===== src/rtl/fbs_restore_ctrl_pkg.sv =====
`default_nettype none
// ============================================================================
// Module   : fbs_restore_ctrl_pkg
// Brief    : Shared constants and FSM encoding for the f-register restore path.
// Revision : 1.0  initial release
// ============================================================================
package fbs_restore_ctrl_pkg;

   localparam int NUM_REGS  = 16;
   localparam int REG_WIDTH = 16;
   localparam int FRAME_W   = NUM_REGS * REG_WIDTH;
   localparam int IDX_W     = 4;

   typedef enum logic [2:0] {
      ST_IDLE  = 3'd0,
      ST_REQ   = 3'd1,
      ST_WAIT  = 3'd2,
      ST_WRITE = 3'd3,
      ST_DONE  = 3'd4
   } state_t;

endpackage
`default_nettype wire


===== src/rtl/fbs_restore_ctrl_frame_unloader.sv =====
`default_nettype none
// ============================================================================
// Module   : fbs_frame_unloader
// Brief    : Captured restore frame plus ascending register index.
// Revision : 1.0  initial release
// ============================================================================
module fbs_frame_unloader
   import fbs_restore_ctrl_pkg::*;
#(
   parameter int FRAME_REGS = NUM_REGS,
   parameter int SLICE_W    = REG_WIDTH
) (
   input  logic                          clk,
   input  logic                          reset,
   input  logic                          load_i,
   input  logic                          advance_i,
   input  logic [FRAME_REGS*SLICE_W-1:0] frame_i,
   output logic [SLICE_W-1:0]            slice_o,
   output logic [IDX_W-1:0]              idx_o,
   output logic                          last_o
);

   logic [FRAME_REGS*SLICE_W-1:0] frame_q, frame_d;
   logic [IDX_W-1:0]              idx_q, idx_d;

   // Index saturates at the last register so it never wraps mid-frame.
   always_comb begin
      frame_d = frame_q;
      idx_d   = idx_q;
      if (load_i) begin
         frame_d = frame_i;
         idx_d   = '0;
      end else if (advance_i && !last_o) begin
         idx_d = idx_q + 1'b1;
      end
   end

   always_ff @(posedge clk or posedge reset) begin
      if (reset) begin
         frame_q <= '0;
         idx_q   <= '0;
      end else begin
         frame_q <= frame_d;
         idx_q   <= idx_d;
      end
   end

   assign slice_o = frame_q[idx_q*SLICE_W +: SLICE_W];
   assign idx_o   = idx_q;
   assign last_o  = (idx_q == IDX_W'(FRAME_REGS - 1));

endmodule
`default_nettype wire


===== src/rtl/fbs_restore_ctrl.sv =====
`default_nettype none
// ============================================================================
// Module   : fbs_restore_ctrl
// Brief    : Requests a frame from the backup stack and writes it back to the
//            f-register file one register per cycle while stalling the pipe.
// Revision : 1.0  initial release
// ============================================================================
module fbs_restore_ctrl #(
   parameter int                  NUM_REGS  = fbs_restore_ctrl_pkg::NUM_REGS,
   parameter int                  REG_WIDTH = fbs_restore_ctrl_pkg::REG_WIDTH,
   parameter logic [NUM_REGS-1:0] SKIP_MASK = '0
) (
   input  logic                          clk,
   input  logic                          reset,
   input  logic                          start,
   input  logic [15:0]                   fcc,
   input  logic                          restoreOut,
   input  logic [NUM_REGS*REG_WIDTH-1:0] frameIn,
   output logic                          fbsRestore,
   output logic                          regWrite,
   output logic [3:0]                    regNum,
   output logic [REG_WIDTH-1:0]          regData,
   output logic                          busy,
   output logic                          done,
   output logic                          underflow
);

   import fbs_restore_ctrl_pkg::state_t;
   import fbs_restore_ctrl_pkg::ST_IDLE;
   import fbs_restore_ctrl_pkg::ST_REQ;
   import fbs_restore_ctrl_pkg::ST_WAIT;
   import fbs_restore_ctrl_pkg::ST_WRITE;
   import fbs_restore_ctrl_pkg::ST_DONE;

   state_t               state_q, state_d;
   logic                 load, advance, last;
   logic [3:0]           idx;
   logic [REG_WIDTH-1:0] slice;

   fbs_frame_unloader #(
      .FRAME_REGS (NUM_REGS),
      .SLICE_W    (REG_WIDTH)
   ) u_unloader (
      .clk       (clk),
      .reset     (reset),
      .load_i    (load),
      .advance_i (advance),
      .frame_i   (frameIn),
      .slice_o   (slice),
      .idx_o     (idx),
      .last_o    (last)
   );

   always_ff @(posedge clk or posedge reset) begin
      if (reset) state_q <= ST_IDLE;
      else       state_q <= state_d;
   end

   // Outputs decode from the registered state so reset clears them at once.
   always_comb begin
      state_d    = state_q;
      fbsRestore = 1'b0;
      regWrite   = 1'b0;
      busy       = 1'b0;
      done       = 1'b0;
      underflow  = 1'b0;
      load       = 1'b0;
      advance    = 1'b0;
      case (state_q)
         ST_IDLE: begin
            if (start) begin
               if (fcc != 16'd0) state_d   = ST_REQ;
               else              underflow = 1'b1;
            end
         end
         ST_REQ: begin
            busy       = 1'b1;
            fbsRestore = 1'b1;
            state_d    = ST_WAIT;
         end
         ST_WAIT: begin
            busy = 1'b1;
            if (restoreOut) begin
               load    = 1'b1;
               state_d = ST_WRITE;
            end
         end
         ST_WRITE: begin
            busy     = 1'b1;
            regWrite = ~SKIP_MASK[idx];
            if (last) state_d = ST_DONE;
            else      advance = 1'b1;
         end
         ST_DONE: begin
            done    = 1'b1;
            state_d = ST_IDLE;
         end
         default: state_d = ST_IDLE;
      endcase
   end

   assign regNum  = idx;
   assign regData = slice;

endmodule
`default_nettype wire


===== config.mk =====
export PLATFORM = asap7
export DESIGN_NAME = fbs_restore_ctrl
export DESIGN_NICKNAME = d
export VERILOG_FILES = /design/src/rtl/fbs_restore_ctrl_pkg.sv /design/src/rtl/fbs_restore_ctrl_frame_unloader.sv /design/src/rtl/fbs_restore_ctrl.sv
export SDC_FILE = /design/constraint.sdc
export NUM_CORES = 1
export LEC_CHECK = 0
export ABC_AREA = 1
export BUFFER_PORTS_ARGS = -buffer_cell BUFx2_ASAP7_75t_R
export CAP_MARGIN = 40
export CORE_ASPECT_RATIO = 0.75
export CORE_UTILIZATION = 39
export CORNER = BC
export CTS_CLUSTER_DIAMETER = 50
export DETAILED_ROUTE_END_ITERATION = 10
export GPL_ROUTABILITY_DRIVEN = 0
export PLACE_DENSITY_LB_ADDON = 0.08
export SLEW_MARGIN = 25
export SYNTH_ARGS = -nofsm -noshare
export SYNTH_HDL_FRONTEND = slang
export SYNTH_HIERARCHICAL = 1
export SYNTH_MINIMUM_KEEP_SIZE = 0
export SYNTH_SLANG_ARGS = --single-unit
export TNS_END_PERCENT = 10

===== constraint.sdc =====
# times in ps, capacitances in fF
create_clock -name clk -period 1420 [get_ports clk]
set_clock_uncertainty 15 [all_clocks]
set_input_delay 0 -clock clk [delete_from_list [all_inputs] [get_ports clk]]
set_output_delay 0 -clock clk [all_outputs]
set_load 1 [all_outputs]

===== asap7_excerpts/config.mk =====
# Excerpt of asap7/config.mk
# A value set with ?= is a default, which the design's own settings replace.
export DONT_USE_CELLS          = *x1p*_ASAP7* *xp*_ASAP7*
export DONT_USE_CELLS          += SDF* ICG*
export IO_PLACER_H             ?= M4
export IO_PLACER_V             ?= M5
export MIN_ROUTING_LAYER       ?= M2
export MIN_CLK_ROUTING_LAYER   ?= M4
export MAX_ROUTING_LAYER       ?= M7

===== asap7_excerpts/tech.lef =====
# Excerpt of asap7/lef/asap7_tech_1x_201209.lef
LAYER M2
  TYPE ROUTING ;
  DIRECTION HORIZONTAL ;
  WIDTH 0.018 ;
  PITCH 0.045 0.036 ;
END M2
LAYER M3
  TYPE ROUTING ;
  DIRECTION VERTICAL ;
  PITCH 0.036 ;
  WIDTH 0.018 ;
END M3
LAYER M4
  TYPE ROUTING ;
  DIRECTION HORIZONTAL ;
  PITCH 0.048 ;
  WIDTH 0.024 ;
END M4
LAYER M5
  TYPE ROUTING ;
  DIRECTION VERTICAL ;
  PITCH 0.048 ;
  WIDTH 0.024 ;
END M5
LAYER M6
  TYPE ROUTING ;
  DIRECTION HORIZONTAL ;
  PITCH 0.064 ;
  WIDTH 0.032 ;
END M6
LAYER M7
  TYPE ROUTING ;
  DIRECTION VERTICAL ;
  PITCH 0.064 ;
  WIDTH 0.032 ;
  TYPE ROUTING ;
  DIRECTION VERTICAL ;
END M7
# Excerpt of asap7/lef/asap7sc7p5t_28_R_1x_220121a.lef
SITE asap7sc7p5t
  CLASS CORE ;
  SIZE 0.054 BY 0.270 ;
END asap7sc7p5t

===== asap7_excerpts/setRC.tcl =====
# Excerpt of asap7/setRC.tcl
# kohm/um and fF/um, for estimates until the routed wires are extracted.
set_layer_rc -layer M2 -resistance 4.62311E-02 -capacitance 1.84542E-01
set_layer_rc -layer M3 -resistance 3.63251E-02 -capacitance 1.53955E-01
set_layer_rc -layer M4 -resistance 2.03083E-02 -capacitance 1.89434E-01
set_layer_rc -layer M5 -resistance 1.93005E-02 -capacitance 1.71593E-01
set_layer_rc -layer M6 -resistance 1.18619E-02 -capacitance 1.76146E-01
set_layer_rc -layer M7 -resistance 1.25311E-02 -capacitance 1.47030E-01
set_wire_rc -signal -resistance 3.23151E-02 -capacitance 1.73323E-01
set_wire_rc -clock -resistance 5.13971E-02 -capacitance 1.44549E-01

===== asap7_excerpts/cells.lib =====
/* Excerpt of the cell library that the flow read, with its values unchanged. It holds, for a
   selection of cell families, the type with the most instances after synthesis. It also covers part
   of the worst setup path after synthesis. Delay tables are given for some arcs of that path. All
   files have the units and conditions of the first. Everything else is left out. */
/* asap7/lib/NLDM/asap7sc7p5t_AO_RVT_FF_nldm_211120.lib.gz */
library (asap7sc7p5t_AO_RVT_FF_nldm_211120) {
  delay_model : table_lookup;
  capacitive_load_unit (1,ff);
  leakage_power_unit : "1pW";
  time_unit : "1ps";
  voltage_unit : "1V";
  nom_temperature : 0;
  nom_voltage : 0.77;
  operating_conditions (PVT_0P77V_0C) {
    process : 1;
    temperature : 0;
    voltage : 0.77;
  }
  cell (AO21x1_ASAP7_75t_R) {
    area : 0.08748;
    leakage_power () {
      value : 82.0151;
    }
    pin (Y) {
      direction : output;
      function : "(A1 * A2) + (B)";
      max_capacitance : 46.08;
    }
    pin (A1) {
      direction : input;
      capacitance : 0.620008;
    }
    pin (A2) {
      direction : input;
      capacitance : 0.634173;
    }
    pin (B) {
      direction : input;
      capacitance : 0.634463;
    }
  }
}
/* asap7/lib/NLDM/asap7sc7p5t_SIMPLE_RVT_FF_nldm_211120.lib.gz */
library (asap7sc7p5t_SIMPLE_RVT_FF_nldm_250407) {
  lu_table_template (delay_template_7x7) {
    variable_1 : input_net_transition;
    variable_2 : total_output_net_capacitance;
  }
  cell (NOR2x1_ASAP7_75t_R) {
    area : 0.08748;
    cell_leakage_power : 45.8729;
    leakage_power () {
      value : 45.8729;
    }
    pin (Y) {
      direction : output;
      function : "(!A * !B)";
      max_capacitance : 46.08;
      timing () {
        related_pin : "B";
        timing_sense : negative_unate;
        timing_type : combinational;
        cell_fall (delay_template_7x7) {
          index_1 ("5, 10, 20, 40, 80, 160, 320");
          index_2 ("0.72, 1.44, 2.88, 5.76, 11.52, 23.04, 46.08");
          values ( \
            "5.76459, 7.58798, 11.061, 17.8188, 31.1867, 57.8425, 111.108", \
            "7.09374, 9.07232, 12.5792, 19.3799, 32.7821, 59.4597, 112.744", \
            "8.81029, 11.4265, 15.6103, 22.5113, 35.9617, 62.696, 115.993", \
            "11.1162, 14.5169, 20.0074, 28.5541, 42.3803, 69.1332, 122.453", \
            "14.1667, 18.6409, 25.8586, 37.1815, 54.4579, 82.1005, 135.469", \
            "18.2503, 24.149, 33.5791, 48.4299, 71.3225, 106.142, 161.47", \
            "23.5388, 31.4111, 43.8414, 63.4648, 93.5587, 139.744, 209.659" \
          );
        }
      }
    }
    pin (A) {
      direction : input;
      capacitance : 1.08944;
    }
    pin (B) {
      direction : input;
      capacitance : 1.10419;
    }
  }
}
/* asap7/lib/NLDM/asap7sc7p5t_SEQ_RVT_FF_nldm_220123.lib */
library (asap7sc7p5t_SEQ_RVT_FF_nldm_220123) {
  lu_table_template (delay_template_7x7) {
    variable_1 : input_net_transition;
    variable_2 : total_output_net_capacitance;
  }
  cell (DFFASRHQNx1_ASAP7_75t_R) {
    area : 0.37908;
    leakage_power () {
      value : 190.671;
    }
    pin (QN) {
      direction : output;
      function : "IQN";
      max_capacitance : 46.08;
      timing () {
        related_pin : "CLK";
        timing_sense : non_unate;
        timing_type : rising_edge;
        cell_fall (delay_template_7x7) {
          index_1 ("5, 10, 20, 40, 80, 160, 320");
          index_2 ("0.72, 1.44, 2.88, 5.76, 11.52, 23.04, 46.08");
          values ( \
            "36.5224, 40.4407, 46.7566, 56.3899, 71.9257, 99.6584, 153.253", \
            "38.0546, 41.9779, 48.2945, 57.9249, 73.4601, 101.169, 154.744", \
            "40.8568, 44.7739, 51.0991, 60.73, 76.2625, 103.966, 157.508", \
            "45.0069, 48.9207, 55.2367, 64.8754, 80.4174, 108.155, 161.747", \
            "50.5199, 54.4289, 60.7485, 70.3828, 85.9414, 113.695, 167.257", \
            "57.7569, 61.6462, 67.9493, 77.5765, 93.1119, 120.851, 174.49", \
            "66.8251, 70.6945, 76.9778, 86.5942, 102.135, 129.85, 183.41" \
          );
        }
      }
    }
    pin (CLK) {
      direction : input;
      capacitance : 0.503152;
    }
    pin (D) {
      direction : input;
      capacitance : 0.623429;
    }
    pin (RESETN) {
      direction : input;
      capacitance : 0.802909;
    }
    pin (SETN) {
      direction : input;
      capacitance : 1.16446;
    }
    ff (IQN,IQNN) {
      clear : "!SETN";
      clocked_on : "CLK";
      next_state : "!D";
      preset : "!RESETN";
    }
  }
}

Cells and area after synthesis, for the excerpt's cell types
- cells by type (cell ; number ; area of all instances (µm²)):
    NOR2x1 ; 403 ; 35.254
    DFFASRHQNx1 ; 263 ; 99.698
    AO21x1 ; 256 ; 22.395
    types not in the excerpt (25) ; 528 ; 53.727
    all cells ; 1450 ; 211.075

Slew, load and delay along the worst setup path after synthesis
No wires, ideal clock.
- path kind: register to register
- launch clock arrival: 0.0 ps
- arc by arc (cell ; timing arc ; edges ; input slew (ps) ; load capacitance (fF) ; cell delay (ps) ; arrival at the output (ps)):
    DFFASRHQNx1 ; CLK to QN ; rise to fall ; 0.0 ; 6.72 ; 57.5 ; 57.5
    NAND2x2 ; A to Y ; fall to rise ; 44.9 ; 5.21 ; 24.9 ; 82.3
    NOR2x1 ; B to Y ; rise to fall ; 28.7 ; 1.64 ; 13.4 ; 95.8
    AND2x2 ; A to Y ; fall to fall ; 15.3 ; 0.58 ; 16.9 ; 112.7
    BUFx2 ; A to Y ; fall to fall ; 5.3 ; 1.73 ; 14.0 ; 126.6
    BUFx2 ; A to Y ; fall to fall ; 7.7 ; 5.88 ; 20.4 ; 147.0
    BUFx2 ; A to Y ; fall to fall ; 17.6 ; 5.77 ; 23.4 ; 170.5
    BUFx2 ; A to Y ; fall to fall ; 17.4 ; 6.12 ; 23.8 ; 194.2
    AO21x1 ; A1 to Y ; fall to fall ; 18.2 ; 0.62 ; 17.8 ; 212.1
- arrival: 212.1 ps
- required time: 1399.6 ps
- slack: 1187.5 ps

==> out/metrics.csv <==
metric,value,unit
start_util,39.4,%
syn_area_per_cell,0.146,sq um
maxCapViolCount,0,
finalHoldWorstSlack,-36.3,ps
cts_setup_buffers,0,
leakagePower,155,nW
max-slew-margin-rel,27.6,%
num_antenna_cells,0,
dpl.hpwl,4280,um
power.density,6160,nW/um^2
drv_slew,0,
async_flop_share,100,%
io_pins,301,
dp.cells,2106,
power,1.97,mW
peakVddDrop,2920,uV
seq_area_frac_synth,47.2,%
ys_types,28,
fin_crit,449,ps
area_growth_syn_to_layout,51.7,%
htree_levels,1,
fillers,2948,
dieHeight,22.1,um
rsz0062_at_grt,false,
yosysWarnings,33,
regArea,99.7,sq um
startpoint_type,register,
die_area,639,sq um
grt_pass1_wl,8940,um
r2r-start,state_q[2]$_DFFE_PP0P_,
routed_wl,6460,um
wl_per_cell,2.10,um
numPortBuffers,300,
vias,19200,
first_iter_violations,339,
synth_top_area_share,47.2,%
cts-buffers-inserted,16,
postCtsResizedCells,0,
failed_checks,negative hold slack,
final_common_cell,BUFx2,
place_ws,1012,ps
crit_arrival,434,ps
grt_pass1_vias,15700,
criticalPathCategory,register to primary output,
grt_max_degree,136,
grt_usage,11.2,%
die_x,28.9,um
clock_latency,65,ps
layout.cells.non_filler,3082,
routed_via_density,6.24,
period_share,31.6,%
ctsHoldBuffers,428,
hp-start,frameIn[81],
rows,74,
synth_top_area_cell,DFFASRHQNx1,
status,"finished, violations left",
fmax,2230,MHz
synthTopCellsByArea,"DFFASRHQNx1 (47%), NOR2x1 (17%), AO21x1 (11%)",
setup_viol,0,
hold_class,primary input to register,
drc,0,
ys_ff_latch,263,
firstDrtPassIters,4,
tns,0,ps
path_max_fanout,60,
clk_root_buffer_cell,BUFx8,
clk_pin_slew_worst_paths,20,ps
postRouteAntennaNets,0,
ys.flop_type,DFFASRHQNx1,
netlist_instances,1450,
finalHoldViolCount,220,
clock_sinks,263,
tritoncts,done,
fin_nets,3162,
tightest_slew,232,ps
fin_ws,971,ps
cts_max_path_buffers,3,
grt-ovfl-total,0,
layout_common_cells,"BUFx2 (1248), NOR2x1 (403), DFFASRHQNx1 (263), TIEHIx1 (263), AO21x1 (256)",
layout-drive-gt1-share,45.5,%
netlist_area,211,sq um
multi_input_area,101,sq um
worstPathRequired,1405,ps
core,535,sq um
critPathLaunch,u_unloader/idx_o[0]$_DFFE_PP0P_,
worstSetupEndpointType,primary output,
==> cell type report <==
type	count	area share (%)
tie	263	3.59
timing repair buffer	1270	30.0
clock inverter	6	0.169
sequential	263	31.1
multi-input combinational	1059	31.4
tap	186	1.69
clock buffer	22	1.78
inverter	13	0.228
==> metrics by stage <==
step | instance area [sq um] | utilization [%]
floorplan | 222 | -
global placement | 241 | 45.1
detailed placement | 244 | 45.6
CTS | 281 | 52.6
global route | 320 | 59.8
finish | 320 | 59.8
==> cells in the mapped netlist (2+ instances only) <==
master,n
DFFASRHQNx1,263
NAND2x1,148
BUFx3,23
NOR3x1,3
BUFx4f,8
INVx2,3
OA21x2,5
NOR3x2,2
TIEHIx1,2
INVx1,8
AOI21x1,130
OAI21x1,98
BUFx6f,14
AND3x1,2
NOR2x1,403
NAND2x2,2
OR4x1,2
AO21x1,256
AND2x2,4
BUFx2,66
==> final timing paths <==
check,endpoint,slack (ps),depth (start not counted)
min in group asynchronous,u_unloader/frame_q[23]$_DFFE_PP0P_,2,8
setup reg to reg,u_unloader/frame_q[37]$_DFFE_PP0P_,980,11
hold / removal,u_unloader/frame_q[81]$_DFFE_PP0P_,-36,5
max in group asynchronous,u_unloader/frame_q[77]$_DFFE_PP0P_,1157,11
hold reg to reg,u_unloader/frame_q[234]$_DFFE_PP0P_,48,3
setup / recovery,regData[3],971,11
==> report_power, final <==
part | switching, mW | internal, mW | leakage [nW] | total [mW]
Sequential | 0.135 | 0.481 | 30.2 | 0.617
Combinational | 0.584 | 0.550 | 119 | 1.13
Clock | 0.107 | 0.114 | 6.02 | 0.221
Total | 0.826 | 1.15 | 155 | 1.97
==> critical path: stages, from the launching register on <==
cell and delay, ps:
DFFASRHQNx1 43, BUFx6f 29, BUFx16f 32, INVx4 44
BUFx6f 37, BUFx16f 30, AOI21x1 14, NAND2x1 20
AOI21x1 14, OAI21x1 17, NAND2x1 10, BUFx2 16
==> routing by layer <==
metal	wire, um	track usage, %	up-vias
M1	-	-	7341
M2	2540	29.3	10500
M3	3030	21.0	1161
M4	661	2.72	224
M5	231	2.30	0
M6	0	0	0
M7	0	0	-
==> kinds of logic (layout without fill, tap and decap cells) <==
family / count (synthesis) / in the layout / synth area share, %
AND/OR/NAND/NOR: 570 / 570 / 24.1
AO/OA/AOI/OAI: 489 / 489 / 23.5
flip-flops: 263 / 263 / 47.2
buffers and inverters: 126 / 1311 / 5.14
other: 2 / 263 / 0.0414
==> registers in the layout, summed over array words and instances, names as in the netlist <==
register and flops:
u_unloader/idx_o 4, state_q 3, u_unloader/frame_q 256
Power figures use the tool's default switching activity.
